==> src/rtl/tlast_join.sv <==
// tlast_join: pairs a buffered data-beat stream with a buffered per-beat
// last-flag stream and emits an AXI-Stream beat with TLAST through a
// registered output stage.
module tlast_join #(
  parameter int unsigned BUS_WIDTH  = 32,
  parameter int unsigned DATA_DEPTH = 16,
  parameter int unsigned LAST_DEPTH = 16
) (
  input  logic                 clk,
  input  logic                 reset,
  input  logic [BUS_WIDTH-1:0] i_data,
  input  logic                 i_data_valid,
  output logic                 o_data_ready,
  input  logic                 i_last,
  input  logic                 i_last_valid,
  output logic [BUS_WIDTH-1:0] o_tdata,
  output logic                 o_tlast,
  output logic                 o_tvalid,
  input  logic                 i_tready,
  output logic                 o_last_overflow,
  output logic [15:0]          o_pkt_count
);

  localparam int unsigned DAW = $clog2(DATA_DEPTH);
  localparam int unsigned LAW = $clog2(LAST_DEPTH);
  localparam int unsigned DCW = DAW + 1;
  localparam int unsigned LCW = LAW + 1;

  // Data FIFO storage and bookkeeping
  logic [BUS_WIDTH-1:0] data_mem [DATA_DEPTH];
  logic [DAW-1:0]       data_wr;
  logic [DAW-1:0]       data_rd;
  logic [DCW-1:0]       data_count;
  logic [DCW-1:0]       data_count_next;

  // Flag FIFO storage and bookkeeping
  logic [LAST_DEPTH-1:0] last_mem;
  logic [LAW-1:0]        last_wr;
  logic [LAW-1:0]        last_rd;
  logic [LCW-1:0]        last_count;

  logic data_empty;
  logic last_full;
  logic last_empty;
  logic data_push;
  logic last_push;
  logic last_drop;
  logic load;

  // FIFO status, push/pop qualification and next data occupancy
  always_comb begin
    data_empty      = 1'b0;
    last_full       = 1'b0;
    last_empty      = 1'b0;
    data_push       = 1'b0;
    last_push       = 1'b0;
    last_drop       = 1'b0;
    load            = 1'b0;
    data_count_next = data_count;

    data_empty = (data_count == DCW'(0));
    last_full  = (last_count == LCW'(LAST_DEPTH));
    last_empty = (last_count == LCW'(0));

    // o_data_ready mirrors !full of the registered count, so no push while full
    data_push  = i_data_valid && o_data_ready;
    load       = !data_empty && !last_empty && (!o_tvalid || i_tready);
    // A full flag FIFO still accepts a flag when a pop frees a slot this cycle
    last_push  = i_last_valid && (!last_full || load);
    last_drop  = i_last_valid && last_full && !load;

    if (data_push && !load) begin
      data_count_next = data_count + DCW'(1);
    end else if (load && !data_push) begin
      data_count_next = data_count - DCW'(1);
    end
  end

  // Data FIFO write port; contents need no reset since pointers are cleared
  always_ff @(posedge clk) begin
    if (data_push) begin
      data_mem[data_wr] <= i_data;
    end
  end

  // Flag FIFO write port
  always_ff @(posedge clk) begin
    if (last_push) begin
      last_mem[last_wr] <= i_last;
    end
  end

  // Pointers, occupancy, ready and overflow state
  always_ff @(posedge clk) begin
    if (reset) begin
      data_wr         <= '0;
      data_rd         <= '0;
      data_count      <= '0;
      o_data_ready    <= 1'b1;
      last_wr         <= '0;
      last_rd         <= '0;
      last_count      <= '0;
      o_last_overflow <= 1'b0;
    end else begin
      if (data_push) begin
        data_wr <= data_wr + DAW'(1);
      end
      if (load) begin
        data_rd <= data_rd + DAW'(1);
        last_rd <= last_rd + LAW'(1);
      end
      data_count   <= data_count_next;
      o_data_ready <= (data_count_next != DCW'(DATA_DEPTH));

      if (last_push) begin
        last_wr <= last_wr + LAW'(1);
      end
      if (last_push && !load) begin
        last_count <= last_count + LCW'(1);
      end else if (load && !last_push) begin
        last_count <= last_count - LCW'(1);
      end

      if (last_drop) begin
        o_last_overflow <= 1'b1;
      end
    end
  end

  // Output register: holds under backpressure, reloads on the handshake cycle
  always_ff @(posedge clk) begin
    if (reset) begin
      o_tvalid <= 1'b0;
      o_tdata  <= '0;
      o_tlast  <= 1'b0;
    end else if (load) begin
      o_tvalid <= 1'b1;
      o_tdata  <= data_mem[data_rd];
      o_tlast  <= last_mem[last_rd];
    end else if (i_tready) begin
      o_tvalid <= 1'b0;
    end
  end

  // Completed-packet counter, wraps naturally at 16 bits
  always_ff @(posedge clk) begin
    if (reset) begin
      o_pkt_count <= '0;
    end else if (o_tvalid && i_tready && o_tlast) begin
      o_pkt_count <= o_pkt_count + 16'd1;
    end
  end

endmodule

==> config.mk <==
export PLATFORM = ihp-sg13g2
export DESIGN_NAME = tlast_join
export DESIGN_NICKNAME = d
export VERILOG_FILES = /design/src/rtl/tlast_join.sv
export SDC_FILE = /design/constraint.sdc
export NUM_CORES = 1
export LEC_CHECK = 0
export ABC_CLOCK_PERIOD_IN_PS = 1700
export BUFFER_PORTS_ARGS = -buffer_cell sg13g2_buf_2
export CORE_UTILIZATION = 35
export CTS_CLUSTER_DIAMETER = 100
export DETAILED_ROUTE_END_ITERATION = 10
export PLACE_DENSITY_LB_ADDON = 0.2
export SLEW_MARGIN = 10
export SYNTH_ARGS = -nofsm -noshare
export SYNTH_HDL_FRONTEND = slang
export SYNTH_SLANG_ARGS = --single-unit
==> constraint.sdc <==
create_clock -name clk -period 1.7 [get_ports clk]
set_input_delay 0.34 -clock clk [delete_from_list [all_inputs] [get_ports clk]]
set_output_delay 0.34 -clock clk [all_outputs]
set_load 0.005 [all_outputs]
==> reports/summary.txt, run 1 <==
R2R Path Start: data_rd[3]
tap cell count: 0
Cells after Synth: 1908
Num CTS Buffers: 94
Detail Placement HPWL: 70.8 mm
FMAX: 663 MHz
CTS tree: done
status: finished, violations left
RSZ-0062 raised after global routing: false
drt total wl: 95.9 mm
fin cells: 2750
largest net degree at the start of global routing: 17
Die Ht: 416 um
Hold Path Stages: 2
global-route wire length before repair: 143 mm
DR vias/cell: 5.85
DR WL/cell: 34.9 um
Final Slew Violations: 0
Crit Path Max Fanout: 8
setup TNS: 0 ps
DRT Pass-1 Iters: 4
Post-Syn Area per Cell: 26.7 um^2
critical path arrival: 1720 ps
P&R area growth vs syn: 20.6%
Die X: 416 um
count leader, synth: dfrbpq_1
Slew @ Worst Pin: 592 ps
Reg-to-Reg End: o_tdata[15]
post-synth top area share: 58.3%
Worst setup EP type: register
ANT nets after route: 0
HP Start: i_data[3]
clk_skew: 10.4 ps
initial antenna violation count: 1
CTS Sinks: 606
Startpoint Class: register
final setup violating endpoints: 0
reg2reg setup slack: 190 ps
RePlAce Congestion: 0.457
IO Count: 90
Synth area leader: dfrbpq_1
Skew-Pair Late Insertion Delay: 340 ps
Final period util: 88.7%
Rows: 100
Power Density: 671 mW/mm^2
Hold WC Path Type: primary input to register
Placed Instances: 2648
Global Route Usage Sum: 7.21%
Worst Hold Path EP: data_mem[7][3]
Synth cell types: 36
Tmin final: 1510 ps
share of cells above drive strength 1: 12.0%
Register-to-Register Path Depth: 5
Remaining DRCs: 0
grt ovf: 0
port bufs: 89
Synth Cell Area: 0.0509 mm^2
VDD IR max: 17900 uV
Initial Utilization: 35.4%
CTS clk-pin slew, worst paths: 30 ps
post-CTS sizing: 0
clk root buf: buf_16
violated checks: fanout limit
NumNets Final: 2782
main area contributors after synthesis: dfrbpq_1 (58%), mux2_1 (19%), mux4_1 (10%)
Hold Fails Final Rpt: 0
LEAKAGE: 5580 nW
Initial DRC Count: 536
Commonest cells post-synth: dfrbpq_1 (606), mux2_1 (534), mux4_1 (133), buf_1 (120), a22oi_1 (68)
kind of critical path: register to register
Post-synth top flop: dfrbpq_1
Max Root-Sink Buffers: 3
pins over their fanout limit: 2
Core ar.: 0.144 mm^2
#FFs+latches synth: 606
post-synthesis sequential area ratio: 58.3%
vias in the first global route: 18.0k
H-tree depth: 4
slew margin rel.: 76.4%
DR vias: 16.1k
Critical Path RT: 1910 ps
die area: 0.173 mm^2
Max-Cap Viols: 0
CTS hold repair buffers: 0
yosys warns: 1
Post-CTS Repair Setup Buffers: 0
-- flip-flops by register name (all words and copies together), names as in the netlist --
signal / cells
last_rd: 4
o_tlast: 1
o_tdata: 32
data_rd: 4
last_mem: 16
data_mem: 512
last_wr: 4
data_count: 5
o_last_overflow: 1
last_count: 5
o_data_ready: 1
data_wr: 4
o_pkt_count: 16
o_tvalid: 1
-- how the worst max path moves through the flow --
stage                 start               to  slack (ps)  cells past startpoint
6_report         data_rd[3]      o_tdata[15]         190                      5
3_5_place_dp   i_data_valid  data_mem[7][24]          70                      7
5_1_grt        o_data_ready  data_mem[7][31]          80                      6
4_1_cts          data_rd[0]       o_tdata[7]         160                      7
2_1_floorplan  i_data_valid  data_mem[5][10]         400                      9
3_3_place_gp   i_data_valid  data_mem[7][31]          80                      7
-- worst max-delay path, cell delays in order (launching register included) --
cell and delay [ps]:
dfrbpq_1 230, nor2b_1 520, buf_4 310, a22oi_1 90, a21o_1 170, a21oi_1 70
-- through the flow --
stage | hold WS, ps | utilization [%] | power, W | worst slack (ps) | cell area (um^2)
6_report | 206 | 42.7 | 0.0412 | 192 | 61400
5_1_grt | 125 | 42.6 | 0.0425 | 84.2 | 61400
4_1_cts | 122 | 42.6 | 0.0415 | 156 | 61400
3_5_place_dp | 288 | 39.5 | 0.0287 | 72.7 | 56900
3_3_place_gp | 282 | 39.5 | 0.0285 | 77.6 | 56900
2_1_floorplan | 278 | - | 0.0271 | 404 | 55300
-- placed cells by master (no fill, tap or decap), drive strengths merged, types with 2 or more instances in the layout --
cell,count
a21o,36
nand4,10
and2,6
nor4,11
mux4,133
dfrbpq,606
a22oi,68
nand3b,3
o21ai,7
tiehi,606
nand3,20
inv,15
nor3,7
a21oi,45
mux2,534
nand2,57
or2,2
xnor2,15
nand2b,5
xor2,18
nor2b,8
nor2,63
buf,470
-- power by group --
part           switching (W)  internal [W]  total [W]
combinational        0.00243       0.00330    0.00573
sequential          0.000739        0.0220     0.0227
clock                0.00437       0.00838     0.0128
-- cell type report --
type | count | area (um^2)
clock inverter | 3 | 20.0
tie | 606 | 4400
clock buffer | 98 | 4450
antenna | 1 | 5.44
fill | 8168 | 82500
inverter | 12 | 65.3
timing repair buffer | 372 | 4150
multi-input combinational | 1052 | 18600
sequential | 606 | 29700
-- per-layer routing --
| metal | wire [um] | up-vias | share of wire [%] | track usage (%) |
|---|---|---|---|---|
| Metal2 | 48900 | 7368 | 51 | 16.5 |
| Metal3 | 45800 | 94 | 48 | 12.5 |
| Metal5 | 8 | - | 0.0083 | 0 |
| Metal4 | 1120 | 2 | 1.2 | 0.0889 |
| Metal1 | - | 8630 | - | - |
-- cell families after synthesis --
logic type,Yosys count,share of synthesized area [%]
XOR/XNOR,33,0.941
AND/OR/NAND/NOR,195,3.26
buffers and inverters,249,5.14
multiplexers,667,29.0
AO/OA/AOI/OAI,157,3.33
other,1,0.0143
flip-flops,606,58.3
No activity file was read; power rests on OpenSTA's default activity.
==> run 2, diff against run 1 <==
--- a/config.mk
+++ b/config.mk
@@ -5,11 +5,12 @@
 export SDC_FILE = /design/constraint.sdc
 export NUM_CORES = 1
 export LEC_CHECK = 0
-export ABC_CLOCK_PERIOD_IN_PS = 1700
+export ABC_CLOCK_PERIOD_IN_PS = 1900
 export BUFFER_PORTS_ARGS = -buffer_cell sg13g2_buf_2
 export CORE_UTILIZATION = 35
 export CTS_CLUSTER_DIAMETER = 100
 export DETAILED_ROUTE_END_ITERATION = 10
+export GPL_ROUTABILITY_DRIVEN = 0
 export PLACE_DENSITY_LB_ADDON = 0.2
 export SLEW_MARGIN = 10
 export SYNTH_ARGS = -nofsm -noshare
==> constraint.sdc (replaced) <==
create_clock -name clk -period 1.9 [get_ports clk]
set_input_delay 0.38 -clock clk [delete_from_list [all_inputs] [get_ports clk]]
set_output_delay 0.38 -clock clk [all_outputs]
set_load 0.005 [all_outputs]
==> run 2 against run 1 <==
Net effect: the run still ends with fanout limit unresolved; total power shrank 11%; register-to-register slack gained 190 ps; largest cell class unchanged; critical path depth grew 1; critical endpoint is now o_tdata[20]; utilization shrank 0.28 points; largest power group unchanged; maximum frequency shrank 0.69%.
==> reports/summary.txt, run 2 (synthesis gave the netlist of run 1 again) <==
LEAKAGE: 5590 nW
Power Density: 604 mW/mm^2
largest net degree at the start of global routing: 17
Die Ht: 416 um
Die X: 416 um
Slew @ Worst Pin: 473 ps
tap cell count: 0
Detail Placement HPWL: 69.4 mm
Skew-Pair Late Insertion Delay: 340 ps
Startpoint Class: register
DR vias: 16.3k
Worst setup EP type: register
Initial DRC Count: 605
P&R area growth vs syn: 19.8%
Final period util: 79.9%
Max Root-Sink Buffers: 3
Hold Fails Final Rpt: 0
HP Start: reset
max reg flops: 512
CTS Sinks: 606
fill cell count: 8216
Tmin final: 1520 ps
VDD IR max: 6890 uV
Top Registers: data_mem (512), o_tdata (32)
H-tree depth: 4
CTS clk-pin slew, worst paths: 20 ps
kind of critical path: register to register
Crit Path Max Fanout: 8
Num CTS Buffers: 95
Post-CTS Repair Setup Buffers: 0
port bufs: 89
vias in the first global route: 18.1k
R2R Path Start: data_rd[2]
Largest Register: data_mem
initial antenna violation count: 0
final setup violating endpoints: 0
slew margin rel.: 81.1%
ANT nets after route: 0
Initial Utilization: 35.4%
Max-Cap Viols: 0
CP startpoint: data_rd[2]
Remaining DRCs: 0
Rows: 100
NumNets Final: 2779
CTS tree: done
Core ar.: 0.144 mm^2
DR vias/cell: 5.92
critical path arrival: 1730 ps
Final Util: 42.4%
clk_skew: 5.34 ps
antenna diode count: 0
IO Count: 90
setup TNS: 0 ps
Critical Path RT: 2110 ps
Metal2 usage: 16.2%
grt ovf: 0
CTS hold repair buffers: 0
DRT Pass-1 Iters: 4
die area: 0.173 mm^2
status: finished, violations left
FMAX: 659 MHz
clk root buf: buf_16
DR WL/cell: 34.1 um
Final Slew Violations: 0
Global Route Usage Sum: 7.05%
pins over their fanout limit: 1
Metal4 usage: 0.0913%
grt Metal3 use: 12.2%
post-CTS sizing: 0
commonest non-fill, non-tap cells in the layout: dfrbpq_1 (606), tiehi (606), mux2_1 (534)
violated checks: fanout limit
most used routing layer: Metal2
global-route wire length before repair: 140 mm
share of cells above drive strength 1: 12.0%
drt total wl: 93.8 mm
RSZ-0062 raised after global routing: false
Hold WC Path Type: primary input to register
run 2: cell count changes in the layout (fill, tap and decap cells not counted), sizes merged:
cell | before | now
antennanp | 1 | 0
inv | 15 | 16
buf | 470 | 468
run 2: stage by stage:
stage                     worst slack, ps  cell area, um^2  cells  total power, W  hold WS, ps
after floorplan                       564            55300   2513          0.0243          278
after CTS                             325            61000   2748          0.0371          162
after detailed placement              148            56500   2644          0.0256          283
after global placement                133            56500   2644          0.0255          281
after global routing                  241            61000   2748          0.0380          167
final                                 382            61000   2748          0.0368          224
run 2: report_power, final:
part / switching, W / internal (W)
sequential: 0.000644 / 0.0197
combinational: 0.00216 / 0.00291
clock: 0.00385 / 0.00757
total: 0.00666 / 0.0301
run 2: final timing paths:
| path | slack (ps) | cells past startpoint | end |
|---|---|---|---|
| worst min-delay path | 220 | 2 | data_count[0] |
| worst max register to register | 380 | 6 | o_tdata[20] |
| worst min register to register | 290 | 2 | o_last_overflow |
| worst max-delay path | 380 | 6 | o_tdata[20] |
run 2: worst max-delay path: stages, from the launching register on:
cell      delay [ps]
dfrbpq_1         240
nor2b_1          260
buf_2            240
buf_1            220
a22oi_1          180
a21o_1           170
a21oi_1           70
run 2: layer usage:
metal	wire (um)	part of all wire, %
Metal5	0	0
Metal4	896	0.96
Metal3	44100	47
Metal2	48800	52
run 2: final cells by class:
cell class / instances / area [um^2] / share of cell area [%]
Clock buffer: 100 / 4490 / 7.37
Clock inverter: 4 / 27.2 / 0.0446
Inverter: 12 / 65.3 / 0.107
Multi-Input combinational cell: 1052 / 18600 / 30.5
Sequential cell: 606 / 29700 / 48.7
Tie cell: 606 / 4400 / 7.21
Timing Repair Buffer: 368 / 3700 / 6.07
==> run 3, diff against run 2 <==
--- a/config.mk
+++ b/config.mk
@@ -5,7 +5,8 @@
 export SDC_FILE = /design/constraint.sdc
 export NUM_CORES = 1
 export LEC_CHECK = 0
-export ABC_CLOCK_PERIOD_IN_PS = 1900
+export ABC_AREA = 1
+export ABC_CLOCK_PERIOD_IN_PS = 1200
 export BUFFER_PORTS_ARGS = -buffer_cell sg13g2_buf_2
 export CORE_UTILIZATION = 35
 export CTS_CLUSTER_DIAMETER = 100
==> constraint.sdc (replaced) <==
create_clock -name clk -period 1.2 [get_ports clk]
set_input_delay 0.24 -clock clk [delete_from_list [all_inputs] [get_ports clk]]
set_output_delay 0.24 -clock clk [all_outputs]
set_load 0.005 [all_outputs]
==> run 3 against run 2 <==
Net effect: the flow finishes with violations (fanout limit, setup timing); via count up 47%; register-to-register slack worse by 560 ps; die area down 0.94%; hold slack worse by 120 ps; setup slack worse by 560 ps; combinational power rose to 2.7 times the previous value; critical path type unchanged; global-route usage up 1.8 points; synthesized area down 1.0%; critical endpoint is now data_mem[7][19]; clock skew up 10 ps; largest power group unchanged; cell count up 57%; utilization up 9.3 points.
==> reports/summary.txt, run 3 <==
Hold WC Path Type: primary input to register
Initial DRC Count: 996
Die X: 414 um
port bufs: 89
clk_skew: 15.6 ps
ANT nets after route: 0
Final period util: 115%
Synth Cell Area: 0.0504 mm^2
Startpoint Class: register
slew margin rel.: 77.8%
IO Count: 90
grt ovf: 0
#FFs+latches synth: 606
CTS tree: done
Placed Instances: 4095
fin cells: 4313
Synth cell types: 26
antenna diode count: 0
clk root buf: buf_16
NumNets Final: 4348
Final Power: 0.0628 W
Detail Placement HPWL: 87.9 mm
commonest non-fill, non-tap cells in the layout: o21ai_1 (617), tiehi (606), dfrbpq_1 (598)
Crit Path Max Fanout: 7
DR vias: 23.9k
initial antenna violation count: 0
FMAX: 725 MHz
Top Registers: data_mem (512), o_tdata (32)
Critical Path RT: 1420 ps
Cells after Synth: 3079
CTS clk-pin slew, worst paths: 20 ps
Largest Register: data_mem
violated checks: fanout limit, setup timing
Post-Syn Area per Cell: 16.4 um^2
setup TNS: -35280 ps
Remaining DRCs: 0
P&R area growth vs syn: 46.9%
DR WL/cell: 28.0 um
pins over their fanout limit: 1
Commonest cells post-synth: nand2_1 (669), o21ai_1 (617), dfrbpq_1 (606), buf_1 (266), nand3_1 (212)
CTS Sinks: 606
die area: 0.172 mm^2
DRT Pass-1 Iters: 4
Initial Utilization: 35.2%
Die Ht: 414 um
Rows: 100
LEAKAGE: 4940 nW
Slew @ Worst Pin: 556 ps
post-synthesis sequential area ratio: 58.9%
post-synth top area share: 58.9%
most common cell after layout, fill and taps aside: o21ai_1
Num CTS Buffers: 93
final setup violating endpoints: 481
max reg flops: 512
critical path arrival: 1600 ps
Skew-Pair Late Insertion Delay: 350 ps
main area contributors after synthesis: dfrbpq_1 (59%), o21ai_1 (11%), nand2_1 (9.6%)
Core ar.: 0.143 mm^2
kind of critical path: register to register
RSZ-0062 raised after global routing: true
Max-Cap Viols: 0
Worst setup EP type: register
Final Slew Violations: 0
Post-synth top flop: dfrbpq_1
largest net degree at the start of global routing: 17
drt total wl: 121 mm
vias in the first global route: 24.5k
global-route wire length before repair: 177 mm
Synth area leader: dfrbpq_1
count leader, synth: nand2_1
Setup WS post-layout: -180 ps
status: finished, violations left
Global Route Usage Sum: 8.86%
Hold Fails Final Rpt: 0
Power Density: 849 mW/mm^2
yosys warns: 1
tap cell count: 0
H-tree depth: 4
Max Root-Sink Buffers: 3
VDD IR max: 29600 uV
share of cells above drive strength 1: 21.3%
DR vias/cell: 5.55
Tmin final: 1380 ps
-- run 3: final timing paths --
kind | from | end | slack [ps] | cells after the start
worst max-delay path | o_data_ready | data_mem[7][19] | -180 | 11
worst min-delay path | i_data[4] | data_mem[0][4] | 100 | 3
worst max register to register | o_data_ready | data_mem[7][19] | -180 | 11
worst min register to register | data_mem[0][17] | data_mem[0][17] | 280 | 2
-- run 3: cell type report --
| class | count | area (um^2) |
|---|---|---|
| Fill cell | 7873 | 69100 |
| Sequential cell | 606 | 29700 |
| Multi-Input combinational cell | 2104 | 19200 |
| Timing Repair Buffer | 800 | 15700 |
| Clock buffer | 97 | 4400 |
| Tie cell | 606 | 4400 |
| Inverter | 99 | 581 |
| Clock inverter | 1 | 7.26 |
-- run 3: repair_timing --
action / CTS / global route
cloned: 0 / 0
hold endpoints to repair: 1 / 0
hold buffers: 2 / 0
endpoints found under the setup margin: 579 / 558
pin swaps: 87 / 125
setup buffers: 71 / 77
resized for setup: 411 / 428
-- run 3: metrics by stage --
stage          util, %  cell area, um^2  setup slack [ps]  hold WS (ps)
2_1_floorplan        -            54800              -256           266
3_3_place_gp      42.5            60800              -383           274
3_5_place_dp      42.5            60800              -364           278
4_1_cts           48.8            69800              -199          33.4
5_1_grt           51.7            74000              -316          23.9
6_report          51.7            74000              -180          99.5
-- run 3: worst max-delay path: stages (launching register included) --
cell	delay (ps)
dfrbpq_2	210
nand2_2	70
buf_8	100
buf_16	80
buf_8	70
nor2_2	110
nand3_1	170
buf_4	150
buf_16	100
buf_16	80
buf_16	70
o21ai_1	70
-- run 3: where the power goes --
| part | internal, W | switching, W |
|---|---|---|
| registers | 0.0303 | 0.000878 |
| clock network | 0.0117 | 0.00622 |
| logic | 0.00701 | 0.00665 |
-- run 3: metal layers --
| metal | global-route usage [%] | part of all wire [%] | routed length [um] |
|---|---|---|---|
| Metal2 | 20.5 | 53 | 64000 |
| Metal4 | 0.165 | 2.0 | 2440 |
| Metal3 | 15.2 | 45 | 54400 |
| Metal5 | 0 | 0 | 0 |
-- run 3: logic make-up (layout without fill, tap and decap cells) --
group,Yosys count,in the layout,share of synthesized area (%)
and+or+nand+nor,1224,1224,19.4
AOI/OAI and AO/OA,870,870,16.4
DFF,606,606,58.9
muxes,3,3,0.108
xor gates and xnor gates,7,7,0.202
buffers and inverters,368,997,4.96
other,1,606,0.0144
